File: src/rtl/status_array_write_arbiter_if.sv
// Port bundle for the status-array write arbiter: initializer beats, runtime
// update handshake and the registered SRAM write port.
interface status_array_write_arbiter_if #(
  parameter int ADDR_WIDTH = 6,
  parameter int ROW_WIDTH  = 8,
  parameter int NUM_BLOCKS = 4
);
  logic                  i_halt;
  logic [ADDR_WIDTH-1:0] i_init_addr;
  logic [ROW_WIDTH-1:0]  i_init_data;
  logic                  i_init_wen;
  logic [NUM_BLOCKS-1:0] i_init_wmask;
  logic                  i_init_valid;
  logic                  i_init_complete;
  logic [ADDR_WIDTH-1:0] i_req_addr;
  logic [ROW_WIDTH-1:0]  i_req_data;
  logic [NUM_BLOCKS-1:0] i_req_wmask;
  logic                  i_req_valid;
  logic                  o_req_ready;
  logic [ADDR_WIDTH-1:0] o_addr;
  logic [ROW_WIDTH-1:0]  o_data;
  logic                  o_wen;
  logic [NUM_BLOCKS-1:0] o_wmask;
  logic                  o_valid;
  logic                  o_run;

  modport master (
    output i_halt, i_init_addr, i_init_data, i_init_wen, i_init_wmask, i_init_valid,
           i_init_complete, i_req_addr, i_req_data, i_req_wmask, i_req_valid,
    input  o_req_ready, o_addr, o_data, o_wen, o_wmask, o_valid, o_run
  );

  modport slave (
    input  i_halt, i_init_addr, i_init_data, i_init_wen, i_init_wmask, i_init_valid,
           i_init_complete, i_req_addr, i_req_data, i_req_wmask, i_req_valid,
    output o_req_ready, o_addr, o_data, o_wen, o_wmask, o_valid, o_run
  );
endinterface

File: src/rtl/status_array_write_arbiter.sv
// Sole status-SRAM write port: forwards initializer zeroing beats in INIT,
// then drains runtime status updates through a 2-entry FIFO in RUN.
module status_array_write_arbiter #(
  parameter int ADDR_WIDTH = 6,
  parameter int ROW_WIDTH  = 8,
  parameter int NUM_BLOCKS = 4
) (
  input  logic                         clk,
  input  logic                         arst,
  status_array_write_arbiter_if.slave  bus
);

  typedef enum logic [0:0] {
    ST_INIT = 1'b0,
    ST_RUN  = 1'b1
  } state_t;

  state_t                state_r;
  logic [1:0]            count_r;
  logic                  wr_ptr_r;
  logic                  rd_ptr_r;
  logic [ADDR_WIDTH-1:0] fifo_addr_r  [2];
  logic [ROW_WIDTH-1:0]  fifo_data_r  [2];
  logic [NUM_BLOCKS-1:0] fifo_wmask_r [2];

  logic [ADDR_WIDTH-1:0] addr_r;
  logic [ROW_WIDTH-1:0]  data_r;
  logic                  wen_r;
  logic [NUM_BLOCKS-1:0] wmask_r;
  logic                  valid_r;

  logic                  run_s;
  logic                  req_ready_s;
  logic                  push_s;
  logic                  pop_s;

  // Handshake and FIFO strobes; push/pop only on an edge that stays in RUN.
  always_comb begin
    run_s       = (state_r == ST_RUN);
    req_ready_s = run_s & ~bus.i_halt & (count_r < 2'd2);
    push_s      = req_ready_s & bus.i_req_valid & bus.i_init_complete;
    pop_s       = run_s & ~bus.i_halt & bus.i_init_complete & (count_r != 2'd0);
  end

  // FIFO storage: payload only, occupancy is tracked in the control block.
  always_ff @(posedge clk) begin
    if (push_s) begin
      fifo_addr_r[wr_ptr_r]  <= bus.i_req_addr;
      fifo_data_r[wr_ptr_r]  <= bus.i_req_data;
      fifo_wmask_r[wr_ptr_r] <= bus.i_req_wmask;
    end
  end

  // Mode FSM, FIFO pointers/count and the registered SRAM port.
  always_ff @(posedge clk or posedge arst) begin
    if (arst) begin
      state_r  <= ST_INIT;
      count_r  <= 2'd0;
      wr_ptr_r <= 1'b0;
      rd_ptr_r <= 1'b0;
      addr_r   <= {ADDR_WIDTH{1'b0}};
      data_r   <= {ROW_WIDTH{1'b0}};
      wen_r    <= 1'b0;
      wmask_r  <= {NUM_BLOCKS{1'b0}};
      valid_r  <= 1'b0;
    end else if (!bus.i_halt) begin
      case (state_r)
        ST_INIT: begin
          addr_r  <= bus.i_init_addr;
          data_r  <= bus.i_init_data;
          wen_r   <= bus.i_init_wen;
          wmask_r <= bus.i_init_wmask;
          valid_r <= bus.i_init_valid;
          if (bus.i_init_complete) begin
            state_r <= ST_RUN;
          end
        end
        ST_RUN: begin
          if (!bus.i_init_complete) begin
            // Re-entering INIT: anything still queued is stale and dropped.
            state_r  <= ST_INIT;
            count_r  <= 2'd0;
            wr_ptr_r <= 1'b0;
            rd_ptr_r <= 1'b0;
            addr_r   <= bus.i_init_addr;
            data_r   <= bus.i_init_data;
            wen_r    <= bus.i_init_wen;
            wmask_r  <= bus.i_init_wmask;
            valid_r  <= bus.i_init_valid;
          end else begin
            if (pop_s) begin
              addr_r   <= fifo_addr_r[rd_ptr_r];
              data_r   <= fifo_data_r[rd_ptr_r];
              wmask_r  <= fifo_wmask_r[rd_ptr_r];
              wen_r    <= 1'b1;
              valid_r  <= 1'b1;
              rd_ptr_r <= ~rd_ptr_r;
            end else begin
              wen_r    <= 1'b0;
              valid_r  <= 1'b0;
            end
            if (push_s) begin
              wr_ptr_r <= ~wr_ptr_r;
            end
            case ({push_s, pop_s})
              2'b10:   count_r <= count_r + 2'd1;
              2'b01:   count_r <= count_r - 2'd1;
              default: count_r <= count_r;
            endcase
          end
        end
        default: begin
          state_r  <= ST_INIT;
          count_r  <= 2'd0;
          wr_ptr_r <= 1'b0;
          rd_ptr_r <= 1'b0;
          wen_r    <= 1'b0;
          valid_r  <= 1'b0;
        end
      endcase
    end
  end

  assign bus.o_addr      = addr_r;
  assign bus.o_data      = data_r;
  assign bus.o_wen       = wen_r;
  assign bus.o_wmask     = wmask_r;
  assign bus.o_valid     = valid_r;
  assign bus.o_run       = run_s;
  assign bus.o_req_ready = req_ready_s;

endmodule

File: src/flat_wrapper.sv
// flat-port wrapper written by rule: the top's interface ports become plain ports
module status_array_write_arbiter_flat 
#(
  parameter int ADDR_WIDTH = 6,
  parameter int ROW_WIDTH  = 8,
  parameter int NUM_BLOCKS = 4
)
  (clk, arst, bus_i_halt, bus_i_init_addr, bus_i_init_data, bus_i_init_wen, bus_i_init_wmask, bus_i_init_valid, bus_i_init_complete, bus_i_req_addr, bus_i_req_data, bus_i_req_wmask, bus_i_req_valid, bus_o_req_ready, bus_o_addr, bus_o_data, bus_o_wen, bus_o_wmask, bus_o_valid, bus_o_run);
  status_array_write_arbiter_if #(.ADDR_WIDTH(ADDR_WIDTH), .ROW_WIDTH(ROW_WIDTH), .NUM_BLOCKS(NUM_BLOCKS)) bus_i ();
  input  logic clk;
  input  logic arst;
  input wire logic [$bits(bus_i.i_halt)-1:0] bus_i_halt;
  input wire logic [$bits(bus_i.i_init_addr)-1:0] bus_i_init_addr;
  input wire logic [$bits(bus_i.i_init_data)-1:0] bus_i_init_data;
  input wire logic [$bits(bus_i.i_init_wen)-1:0] bus_i_init_wen;
  input wire logic [$bits(bus_i.i_init_wmask)-1:0] bus_i_init_wmask;
  input wire logic [$bits(bus_i.i_init_valid)-1:0] bus_i_init_valid;
  input wire logic [$bits(bus_i.i_init_complete)-1:0] bus_i_init_complete;
  input wire logic [$bits(bus_i.i_req_addr)-1:0] bus_i_req_addr;
  input wire logic [$bits(bus_i.i_req_data)-1:0] bus_i_req_data;
  input wire logic [$bits(bus_i.i_req_wmask)-1:0] bus_i_req_wmask;
  input wire logic [$bits(bus_i.i_req_valid)-1:0] bus_i_req_valid;
  output wire logic [$bits(bus_i.o_req_ready)-1:0] bus_o_req_ready;
  output wire logic [$bits(bus_i.o_addr)-1:0] bus_o_addr;
  output wire logic [$bits(bus_i.o_data)-1:0] bus_o_data;
  output wire logic [$bits(bus_i.o_wen)-1:0] bus_o_wen;
  output wire logic [$bits(bus_i.o_wmask)-1:0] bus_o_wmask;
  output wire logic [$bits(bus_i.o_valid)-1:0] bus_o_valid;
  output wire logic [$bits(bus_i.o_run)-1:0] bus_o_run;
  assign bus_i.i_halt = bus_i_halt;
  assign bus_i.i_init_addr = bus_i_init_addr;
  assign bus_i.i_init_data = bus_i_init_data;
  assign bus_i.i_init_wen = bus_i_init_wen;
  assign bus_i.i_init_wmask = bus_i_init_wmask;
  assign bus_i.i_init_valid = bus_i_init_valid;
  assign bus_i.i_init_complete = bus_i_init_complete;
  assign bus_i.i_req_addr = bus_i_req_addr;
  assign bus_i.i_req_data = bus_i_req_data;
  assign bus_i.i_req_wmask = bus_i_req_wmask;
  assign bus_i.i_req_valid = bus_i_req_valid;
  assign bus_o_req_ready = bus_i.o_req_ready;
  assign bus_o_addr = bus_i.o_addr;
  assign bus_o_data = bus_i.o_data;
  assign bus_o_wen = bus_i.o_wen;
  assign bus_o_wmask = bus_i.o_wmask;
  assign bus_o_valid = bus_i.o_valid;
  assign bus_o_run = bus_i.o_run;
  status_array_write_arbiter #(.ADDR_WIDTH(ADDR_WIDTH), .ROW_WIDTH(ROW_WIDTH), .NUM_BLOCKS(NUM_BLOCKS)) u_core (.clk(clk), .arst(arst), .bus(bus_i));
endmodule
File: config.mk
export PLATFORM = asap7
export DESIGN_NAME = status_array_write_arbiter_flat
export DESIGN_NICKNAME = d
export VERILOG_FILES = /design/src/rtl/status_array_write_arbiter_if.sv /design/src/rtl/status_array_write_arbiter.sv /design/src/flat_wrapper.sv
export SDC_FILE = /design/constraint.sdc
export NUM_CORES = 1
export LEC_CHECK = 0
export ABC_AREA = 1
export ABC_CLOCK_PERIOD_IN_PS = 540
export BUFFER_PORTS_ARGS = -buffer_cell BUFx2_ASAP7_75t_R
export CAP_MARGIN = 20
export CORE_ASPECT_RATIO = 0.7
export CORE_MARGIN = 1
export CORE_UTILIZATION = 61
export CORNER = TC
export DETAILED_ROUTE_END_ITERATION = 6
export PLACE_DENSITY = 0.95
export SYNTH_ARGS = -nofsm -noshare
export SYNTH_HDL_FRONTEND = slang
export SYNTH_SLANG_ARGS = --single-unit
File: constraint.sdc
# times in ps, capacitances in fF
create_clock -name clk -period 540 [get_ports clk]
set_clock_uncertainty 10 [all_clocks]
set_input_delay 108 -clock clk [delete_from_list [all_inputs] [get_ports clk]]
set_output_delay 108 -clock clk [all_outputs]
set_load 1 [all_outputs]
==> metrics.md, run 1 <==
| Metric | Value |
|---|---|
| Status | complete, no violations |
| Leak pwr | 36.74 nW |
| CP max FO | 36 |
| Area leader, netlist | DFFHQNx1 |
| Routed wl M3 | 320 um |
| Placer Congestion | 0.5739 |
| Worst ir drop on vdd | 0.003109 V |
| Chip width | 12.38 um |
| Share of cells above drive strength 1 | 24.60% |
| WL M2 | 316 um |
| Area contributors post-synth | DFFHQNx1, DFFASRHQNx1, OAI21x1 |
| Area grow syn2layout | 14.54% |
| Fin crit share | 66.18% |
| Synth top area share | 22.81% |
| Num rows | 26 |
| Postcts setup bufs | 0 |
| First-pass GRT wire length | 1.304 mm |
| Post-route setup TNS | 0 ps |
| Critical Path Start Type | flip-flop |
| Core area | 72.40 sq um |
| Post-synth ARST share | 40.98% |
| Maximum clock frequency | 2.798 GHz |
| Via Count | 3116 |
| WP data arrival | 394 ps |
| Initial DRC Count | 63 |
| Sw Share | 35.71% |
| Area of the multi-input gates | 20.54 sq um |
| Distinct cell type count after synthesis | 24 |
| Die H | 9.267 um |
| RSZ-0062 raised after global routing | no |
| WP buf/inv | 0 |
| Total Routed Length | 783 um |
| Synth Warn # | 1 |
| Vias in the first global route | 2861 |
| Most frequent cells in the layout | INVx1, BUFx2, OAI21x1, NAND2x1, DFFHQNx1 |
| FF+latch count, synth | 61 |
| Mean Syn Cell Area | 0.1311 sq um |
| HPWL Detailed | 598.8 um |
| Seq/Total Area, Yosys | 43.40% |
| Cells after Synth | 351 |
| All-Layer GR Usage | 8.828% |
| Clock Tree Buf Depth | 2 |
| Total power | 0.0004669 W |
| Setup crit end kind | flip-flop |
| Most used cell, CP | NOR2x2 |
| Top delay family on crit path | simple AND/OR/NAND/NOR gates |
| CTS tree | done |
| Pwr per Cell Area | 8857 nW/um^2 |
| Nets | 477 |
| Worst-path cell chain | NOR2x2, NAND3x2, NOR2x2, NAND2x2, NAND2x1, OAI21x1 |
| Root Driver | BUFx2 |
| Total congestion overflow | 0 |
| Crit Path Category | flip-flop to flip-flop |
| Slew headroom | 31.37% |
| Required time of the critical path | 576 ps |
| Delay of the slowest critical-path stage | 101 ps |
| Register Area | 19.97 sq um |
| Hold buffer count at CTS | 0 |
| Comb pwr share | 35.4% |
| Drt drc | 0 |
| Htree depth | 3 |
| Clock power frac | 17.5% |
| # fillers | 380 |
| Final setup viols | 0 |
| Worst Tran Pin Value | 219.6 ps |
| Inserted Diodes | 0 |
| Final Max Slew Viols | 0 |
| Slowest-stage cell, CP | NAND2x2 |
| I/O pin count | 65 |
| Post-Syn Area | 46.03 sq um |
| Hold Path Class | flip-flop to flip-flop |
| Worst-Skew Late Latency | 63 ps |
| Initial DRT Pass Iterations | 4 |
| Sequential Power Share | 47.1% |
| Wire length per cell | 1.595 um |
| Full die area | 114.7 sq um |
| M4 routed WL | 113 um |
| Post-DRT Antenna Nets | 0 |
| Main flop type after synthesis | DFFHQNx1 |
| Sw power | 0.0001667 W |
| Tmin final | 357.4 ps |
| Vias per inst | 6.346 |
| CTS Buf Count | 9 |
| Pin count of the biggest net entering global routing | 39 |
| Port-buffer cells | 64 |
| Initial Util | 63.57% |
| Int Pwr | 0.0003002 W |
| Clk slew on worst S/H paths | 35 ps |
| CTS Sinks | 61 |
| Post-CTS Resized | 0 |
| Max cap viols | 0 |
| Hold Fails Final Rpt | 0 |
[synthesized netlist by cell type, types with 2 or more instances]
cell and n:
NOR2x2 2, AND2x2 17, AOI22x1 18, NAND2x1 36, OA22x2 2, NAND3x1 2
BUFx6f 3, DFFASRHQNx1 25, INVx1 74, DFFHQNx1 36, BUFx3 3, AO21x1 21
BUFx2 9, OAI21x1 40, NOR2x1 18, BUFx4f 3, BUFx12f 2, AOI21x1 20
OR3x1 15
[final timing paths]
path	start	end	slack, ps	cells after the start
max in group asynchronous	arst	u_core.bus.o_data[2]$_DFFE_PP0P_	395	2
min	u_core.bus.o_wmask[2]$_DFFE_PP0P_	u_core.bus.o_wmask[2]$_DFFE_PP0P_	47	1
min in group asynchronous	arst	u_core.bus.o_wmask[1]$_DFFE_PP0P_	83	2
min reg2reg	u_core.bus.o_wmask[2]$_DFFE_PP0P_	u_core.bus.o_wmask[2]$_DFFE_PP0P_	47	1
max reg2reg	u_core.bus.o_run$_DFFE_PP0N_	u_core.fifo_addr_r[1][0]$_DFFE_PP_	183	6
max	u_core.bus.o_run$_DFFE_PP0N_	u_core.fifo_addr_r[1][0]$_DFFE_PP_	183	6
[cell type report]
cell class	count	share of cell area (%)
clock buffers	11	1.770
multi-input cells	195	38.97
repair buffers	68	9.513
well taps	52	2.876
flip-flops and latches	61	37.89
clock inverters	5	0.7743
inverters	74	6.139
tie cells	25	2.074
[routing by layer]
layer,up-vias,share of wire (%),global-route usage [%]
M7,-,0,0
M6,0,0,0
M5,0,4.2,3.221
M4,40,14,4.264
M3,207,41,14.13
M2,1624,40,22.40
M1,1245,-,-
[state kept, by name, indices dropped and copies added, names as in the netlist]
register             flops
u_core.fifo_data_r      16
u_core.fifo_addr_r      12
u_core.bus.o_data        8
u_core.fifo_wmask_r      8
u_core.bus.o_addr        6
u_core.bus.o_wmask       4
u_core.count_r           2
u_core.bus.o_run         1
u_core.bus.o_valid       1
u_core.bus.o_wen         1
u_core.rd_ptr_r          1
u_core.wr_ptr_r          1
[logic make-up (layout without fill, tap and decap cells)]
kind of cell,Yosys count,after routing,synth area share (%)
compound gates,102,102,25.78
buf+inv,94,158,11.88
flops,61,61,43.40
other cells,1,25,0.09503
simple gates,93,93,18.85
[through the flow]
step	utilization (%)	area (sq um)	worst slack [ps]	hold WS, ps	instances
global route	72.82	52.72	167.1	44.32	491
detailed placement	70.96	51.38	138.4	48.35	475
floorplan	-	47.08	239.4	46.42	375
finish	72.82	52.72	182.6	46.81	491
global placement	70.96	51.38	145.2	48.02	475
CTS	72.82	52.72	188.3	47.05	491
[power by group through the flow]
stage | Combinational (W) | Clock, W | Sequential [W]
2_1_floorplan | 0.000153 | 0 | 0.000211
3_3_place_gp | 0.000163 | 0 | 0.000224
3_5_place_dp | 0.000166 | 0 | 0.000225
4_1_cts | 0.000166 | 0.0000824 | 0.000220
5_1_grt | 0.000175 | 0.0000867 | 0.000222
6_report | 0.000165 | 0.0000817 | 0.000220
Power figures use the tool's default switching activity.
==> run 2, diff against run 1 <==
--- a/config.mk
+++ b/config.mk
@@ -6,15 +6,15 @@
 export NUM_CORES = 1
 export LEC_CHECK = 0
 export ABC_AREA = 1
-export ABC_CLOCK_PERIOD_IN_PS = 540
+export ABC_CLOCK_PERIOD_IN_PS = 345
 export BUFFER_PORTS_ARGS = -buffer_cell BUFx2_ASAP7_75t_R
 export CAP_MARGIN = 20
 export CORE_ASPECT_RATIO = 0.7
 export CORE_MARGIN = 1
-export CORE_UTILIZATION = 61
+export CORE_UTILIZATION = 56
 export CORNER = TC
 export DETAILED_ROUTE_END_ITERATION = 6
-export PLACE_DENSITY = 0.95
+export PLACE_DENSITY = 0.91
 export SYNTH_ARGS = -nofsm -noshare
 export SYNTH_HDL_FRONTEND = slang
 export SYNTH_SLANG_ARGS = --single-unit
==> constraint.sdc (replaced) <==
# times in ps, capacitances in fF
create_clock -name clk -period 345 [get_ports clk]
set_clock_uncertainty 10 [all_clocks]
set_input_delay 69 -clock clk [delete_from_list [all_inputs] [get_ports clk]]
set_output_delay 69 -clock clk [all_outputs]
set_load 1 [all_outputs]
==> run 2 against run 1 <==
Net effect: hold slack lost 28 ps; global-route usage shrank 0.30 points; non-clock buffer count grew 5; power grew 64%; sequential cell count is the same; first-iteration DRC count shrank 1.6%; die area grew 7.2%; clock-buffer cell count grew 2; sequential share of layout area shrank 0.75 points; wire length grew 3.7%; sequential power grew 50%.
==> metrics.md, run 2 (same netlist as run 1, synthesis figures left out) <==
| Metric | Value |
|---|---|
| CTS tree | done (unchanged) |
| Full die area | 123.0 sq um (was 114.7 sq um) |
| WP data arrival | 221 ps (was 394 ps) |
| CP max FO | 6 (was 36) |
| CP endpoint | bus_o_req_ready (was u_core.fifo_addr_r[1][0]$_DFFE_PP_) |
| Hold buffer count at CTS | 0 (unchanged) |
| Root Driver | BUFx4 (was BUFx2) |
| Post-CTS Resized | 0 (unchanged) |
| I/O pin count | 65 (unchanged) |
| Dpl ws | 38.69 ps (was 138.4 ps) |
| Worst R2R End | u_core.fifo_wmask_r[0][3]$_DFFE_PP_ (was u_core.fifo_addr_r[1][0]$_DFFE_PP_) |
| Core area | 78.73 sq um (was 72.40 sq um) |
| Final worst slack | 44.70 ps (was 182.6 ps) |
| Worst Tran Pin Value | 221.5 ps (was 219.6 ps) |
| Leak pwr | 38.66 nW (was 36.74 nW) |
| Routed wl M3 | 338 um (was 320 um) |
| Nets | 482 (was 477) |
| Critical R2R Launch | u_core.bus.o_run$_DFFE_PP0N_ (unchanged) |
| Postcts setup bufs | 0 (unchanged) |
| Post-route setup TNS | 0 ps (unchanged) |
| Hold Path Class | primary input to flip-flop (was flip-flop to flip-flop) |
| Drt drc | 0 (unchanged) |
| Final Max Slew Viols | 0 (unchanged) |
| Pwr per Cell Area | 14210 nW/um^2 (was 8857 nW/um^2) |
| Via Count | 3153 (was 3116) |
| CP Launch Point | u_core.bus.o_run$_DFFE_PP0N_ (unchanged) |
| CTS Sinks | 61 (unchanged) |
| First-pass GRT wire length | 1.333 mm (was 1.304 mm) |
| Initial DRT Pass Iterations | 4 (unchanged) |
| Largest register by flop count | u_core.fifo_data_r (unchanged) |
| Die H | 9.585 um (was 9.267 um) |
| Critical Path Start Type | flip-flop (unchanged) |
| Setup crit end kind | primary output (was flip-flop) |
| CTS Buf Count | 9 (unchanged) |
| Clk slew on worst S/H paths | 21 ps (was 35 ps) |
| Clock Tree Buf Depth | 2 (unchanged) |
| Chip width | 12.84 um (was 12.38 um) |
| Most frequent cells in the layout | INVx1, BUFx2, OAI21x1, NAND2x1, DFFHQNx1 (unchanged) |
| Max reg flops | 16 (unchanged) |
| Slew headroom | 30.78% (was 31.37%) |
| Crit Path Category | flip-flop to primary output (was flip-flop to flip-flop) |
| Total congestion overflow | 0 (unchanged) |
| Post-DRT Antenna Nets | 0 (unchanged) |
| # fillers | 379 (was 380) |
| Wire length per cell | 1.631 um (was 1.595 um) |
| All-Layer GR Usage | 8.528% (was 8.828%) |
| HPWL Detailed | 614.7 um (was 598.8 um) |
| Tmin final | 300.3 ps |
| Hold Fails Final Rpt | 0 (unchanged) |
| Share of cells above drive strength 1 | 25.45% (was 24.60%) |
| Register-to-Register Setup Slack | 53 ps (was 183 ps) |
| Placer Congestion | 0.5569 (was 0.5739) |
| Final setup viols | 0 (unchanged) |
| Status | complete, no violations (unchanged) |
| Num rows | 27 (was 26) |
| Area grow syn2layout | 16.85% (was 14.54%) |
| Pin count of the biggest net entering global routing | 39 (unchanged) |
| Post-route cell area | 53.79 sq um (was 52.72 sq um) |
| R2R cell count | 6 (unchanged) |
| Vias in the first global route | 2849 (was 2861) |
| Max cap viols | 0 (unchanged) |
| Vias per inst | 6.331 (was 6.346) |
| Initial Util | 58.46% (was 63.57%) |
| Initial DRC Count | 62 (was 63) |
| Commonest non-fill, non-tap cell in the layout | INVx1 |
| Layout Utilization | 68.31% (was 72.82%) |
| Htree depth | 3 (unchanged) |
| Maximum clock frequency | 3.330 GHz |
| Port-buffer cells | 64 (unchanged) |
| Worst ir drop on vdd | 0.006079 V (was 0.003109 V) |
| WL M2 | 322 um (was 316 um) |
| Inserted Diodes | 0 (unchanged) |
| Worst-Skew Late Latency | 61 ps (was 63 ps) |
| Top flop regs | u_core.fifo_data_r x16, u_core.fifo_addr_r x12 (unchanged) |
| RSZ-0062 raised after global routing | no (unchanged) |
| Area after DPL | 52.05 sq um (was 51.38 sq um) |
| Total Routed Length | 812 um (was 783 um) |
| Fin crit share | 87.04% |
| M4 routed WL | 120 um (was 113 um) |
| Required time of the critical path | 266 ps (was 576 ps) |
-- run 2: changes by cell type in the layout (fill, tap and decap cells not counted), sizes merged --
cell / previous run / this run
BUF: 79 / 86
INV: 79 / 77
-- run 2: worst max-delay path, stage by stage (launching register included) --
cell         delay (ps)
DFFASRHQNx1          75
NOR2x2               30
NAND2x1              22
INVx1                11
BUFx2                20
-- run 2: worst min-delay path by stage --
stage	start	endpoint	slack, ps	cells past startpoint
2_1_floorplan	u_core.bus.o_addr[0]$_DFFE_PP0P_	u_core.bus.o_addr[0]$_DFFE_PP0P_	46	1
3_3_place_gp	u_core.bus.o_data[4]$_DFFE_PP0P_	u_core.bus.o_data[4]$_DFFE_PP0P_	48	1
3_5_place_dp	u_core.bus.o_addr[2]$_DFFE_PP0P_	u_core.bus.o_addr[2]$_DFFE_PP0P_	49	1
4_1_cts	bus_i_init_wmask[2]	u_core.bus.o_wmask[2]$_DFFE_PP0P_	18	3
5_1_grt	bus_i_init_data[3]	u_core.bus.o_data[3]$_DFFE_PP0P_	16	3
6_report	bus_i_init_data[3]	u_core.bus.o_data[3]$_DFFE_PP0P_	19	3
-- run 2: final cells by class --
cell class	count	area, sq um	share of cell area, %
Multi-Input combinational cell	195	20.54	38.19
Sequential cell	61	19.97	37.14
Timing Repair Buffer	73	5.628	10.46
Inverter	74	3.237	6.018
Tap cell	54	1.575	2.928
Clock buffer	13	1.516	2.819
Tie cell	25	1.094	2.033
Clock inverter	3	0.2187	0.4066
-- run 2: stage by stage --
step | instances | total power (W) | hold slack [ps]
floorplan | 375 | 0.0005693 | 46.42
global placement | 482 | 0.0006074 | 48.09
detailed placement | 482 | 0.0006134 | 48.51
CTS | 498 | 0.0007650 | 17.52
global route | 498 | 0.0007885 | 16.36
finish | 498 | 0.0007643 | 18.54
-- run 2: report_power, final --
part           switching (W)  internal, W  total (W)
logic               0.000152     0.000125   0.000277
clock network      0.0000755    0.0000818   0.000157
registers          0.0000312     0.000298   0.000330
total               0.000259     0.000505   0.000764
-- run 2: layer usage --
| layer | up-vias | share of wire [%] | GRT usage, % |
|---|---|---|---|
| M7 | - | 0 | 0 |
| M6 | 0 | 0 | 0 |
| M5 | 0 | 3.7 | 2.843 |
| M4 | 35 | 15 | 3.824 |
| M3 | 204 | 42 | 13.88 |
| M2 | 1660 | 40 | 21.63 |
| M1 | 1254 | - | - |
==> run 3, diff against run 2 <==
--- a/config.mk
+++ b/config.mk
@@ -14,6 +14,7 @@
 export CORE_UTILIZATION = 56
 export CORNER = TC
 export DETAILED_ROUTE_END_ITERATION = 6
+export GPL_TIMING_DRIVEN = 0
 export PLACE_DENSITY = 0.91
 export SYNTH_ARGS = -nofsm -noshare
 export SYNTH_HDL_FRONTEND = slang
==> run 3 against run 2 <==
Net effect: fmax is 0.89% lower; worst setup slack worse by 2.7 ps; clock-buffer cell count up 1; highest routed layer unchanged; critical path type unchanged; final cell count is 2.2% higher; die area did not move; via count is 0.32% higher; sequential power about the same.
==> metrics.md, run 3 (same netlist as run 1, synthesis figures left out) <==
| Metric | Value |
|---|---|
| Post-route cell area | 55.21 sq um (was 53.79 sq um) |
| Layout Utilization | 70.13% (was 68.31%) |
| CP max FO | 6 (unchanged) |
| CTS tree | done (unchanged) |
| Routed wl M3 | 365 um (was 338 um) |
| Initial DRC Count | 58 (was 62) |
| Slew headroom | 30.67% (was 30.78%) |
| Htree depth | 3 (unchanged) |
| All-Layer GR Usage | 9.168% (was 8.528%) |
| Vias in the first global route | 3024 (was 2849) |
| Setup crit end kind | primary output (unchanged) |
| Max cap viols | 0 (unchanged) |
| Area grow syn2layout | 19.96% (was 16.85%) |
| Final Max Slew Viols | 0 (unchanged) |
| Wire length per cell | 1.695 um (was 1.631 um) |
| CTS Sinks | 61 (unchanged) |
| Num rows | 27 (unchanged) |
| WL M2 | 325 um (was 322 um) |
| Maximum clock frequency | 3.300 GHz (was 3.330 GHz) |
| Worst-Skew Late Latency | 62 ps (was 61 ps) |
| Hold Fails Final Rpt | 0 (unchanged) |
| Post-CTS Resized | 0 (unchanged) |
| First-pass GRT wire length | 1.397 mm (was 1.333 mm) |
| RSZ-0062 raised after global routing | no (unchanged) |
| Largest register by flop count | u_core.fifo_data_r (unchanged) |
| Total congestion overflow | 0 (unchanged) |
| Inserted Diodes | 0 (unchanged) |
| Worst ir drop on vdd | 0.005679 V (was 0.006079 V) |
| Clk slew on worst S/H paths | 20 ps (was 21 ps) |
| Hold Path Class | primary input to flip-flop (unchanged) |
| Port-buffer cells | 64 (unchanged) |
| HPWL Detailed | 674.5 um (was 614.7 um) |
| Postcts setup bufs | 0 (unchanged) |
| Post-route setup TNS | 0 ps (unchanged) |
| WP data arrival | 224 ps (was 221 ps) |
| Dpl ws | 35.88 ps (was 38.69 ps) |
| CTS Buf Count | 9 (unchanged) |
| Most frequent cells in the layout | INVx1, BUFx2, OAI21x1, NAND2x1, DFFHQNx1 (unchanged) |
| Via Count | 3163 (was 3153) |
| Max reg flops | 16 (unchanged) |
| Final setup viols | 0 (unchanged) |
| Share of cells above drive strength 1 | 27.25% (was 25.45%) |
| Fin crit share | 87.83% (was 87.04%) |
| Root Driver | BUFx4 (unchanged) |
| Status | complete, no violations (unchanged) |
| Worst Tran Pin Value | 221.9 ps (was 221.5 ps) |
| Total Routed Length | 863 um (was 812 um) |
| Pwr per Cell Area | 14190 nW/um^2 (was 14210 nW/um^2) |
| Area after DPL | 53.32 sq um (was 52.05 sq um) |
| Initial DRT Pass Iterations | 3 (was 4) |
| Initial Util | 58.46% (unchanged) |
| Core area | 78.73 sq um (unchanged) |
| Placer Congestion | 0.5751 (was 0.5569) |
| Tmin final | 303.0 ps (was 300.3 ps) |
| Pin count of the biggest net entering global routing | 26 (was 39) |
| M4 routed WL | 144 um (was 120 um) |
| Post-DRT Antenna Nets | 0 (unchanged) |
| Drt drc | 0 (unchanged) |
| Chip width | 12.84 um (unchanged) |
| Final worst slack | 41.98 ps (was 44.70 ps) |
| Leak pwr | 41.54 nW (was 38.66 nW) |
| Top flop regs | u_core.fifo_data_r x16, u_core.fifo_addr_r x12 (unchanged) |
| Required time of the critical path | 266 ps (about the same) |
| Crit Path Category | flip-flop to primary output (unchanged) |
| Full die area | 123.0 sq um (unchanged) |
| Clock Tree Buf Depth | 2 (unchanged) |
| Critical Path Start Type | flip-flop (unchanged) |
| Hold buffer count at CTS | 0 (unchanged) |
| Nets | 493 (was 482) |
| Die H | 9.585 um (unchanged) |
| I/O pin count | 65 (unchanged) |
| Vias per inst | 6.214 (was 6.331) |
-- run 3: cell count changes in the layout (fill, tap and decap cells not counted), sizes merged --
cell / previous run / this run
BUF: 86 / 98
INV: 77 / 76
-- run 3: path summary, 6_finish.rpt --
| kind | cells after the start | startpoint | to | slack, ps |
|---|---|---|---|---|
| worst min-delay path | 3 | bus_i_init_addr[2] | u_core.bus.o_addr[2]$_DFFE_PP0P_ | 19 |
| worst max-delay path | 4 | u_core.bus.o_run$_DFFE_PP0N_ | bus_o_req_ready | 42 |
| worst min register to register | 1 | u_core.bus.o_wmask[3]$_DFFE_PP0P_ | u_core.bus.o_wmask[3]$_DFFE_PP0P_ | 48 |
| worst max register to register | 7 | u_core.bus.o_run$_DFFE_PP0N_ | u_core.fifo_data_r[1][2]$_DFFE_PP_ | 53 |
| min in group asynchronous | 2 | arst | u_core.bus.o_wmask[0]$_DFFE_PP0P_ | 46 |
| max in group asynchronous | 2 | arst | u_core.count_r[1]$_DFFE_PP0P_ | 234 |
-- run 3: cell type report --
cell class / instances / area, sq um
fill: 396 / 23.52
multi-input combinational: 195 / 20.54
sequential: 61 / 19.97
timing repair buffer: 64 / 4.666
inverter: 74 / 3.237
buffer: 20 / 2.231
clock buffer: 14 / 1.750
tap: 54 / 1.575
tie: 25 / 1.094
clock inverter: 2 / 0.1458
-- run 3: critical path: stages (launching register included) --
cell,delay (ps)
DFFASRHQNx1,76
NOR2x2,30
NAND2x1,23
INVx1,12
BUFx2,21
-- run 3: where the power goes --
part / leakage [nW] / internal, W / switching, W
clock: 2.39 / 0.0000951 / 0.0000742
sequential: 12.7 / 0.000298 / 0.0000286
combinational: 26.4 / 0.000129 / 0.000158
-- run 3: routing by layer --
metal	track usage [%]	share of wire, %
M2	22.38	38
M4	4.083	17
M7	0	0
M3	16.08	42
M6	0	0
M5	2.562	3.2
-- run 3: per-stage QoR --
stage               hold WS (ps)   power, W  instances
floorplan                  46.42  0.0005693        375
global placement           48.33  0.0006149        493
detailed placement         48.29  0.0006212        493
CTS                        17.90  0.0007853        509
global route               15.86  0.0008100        509
finish                     18.66  0.0007834        509
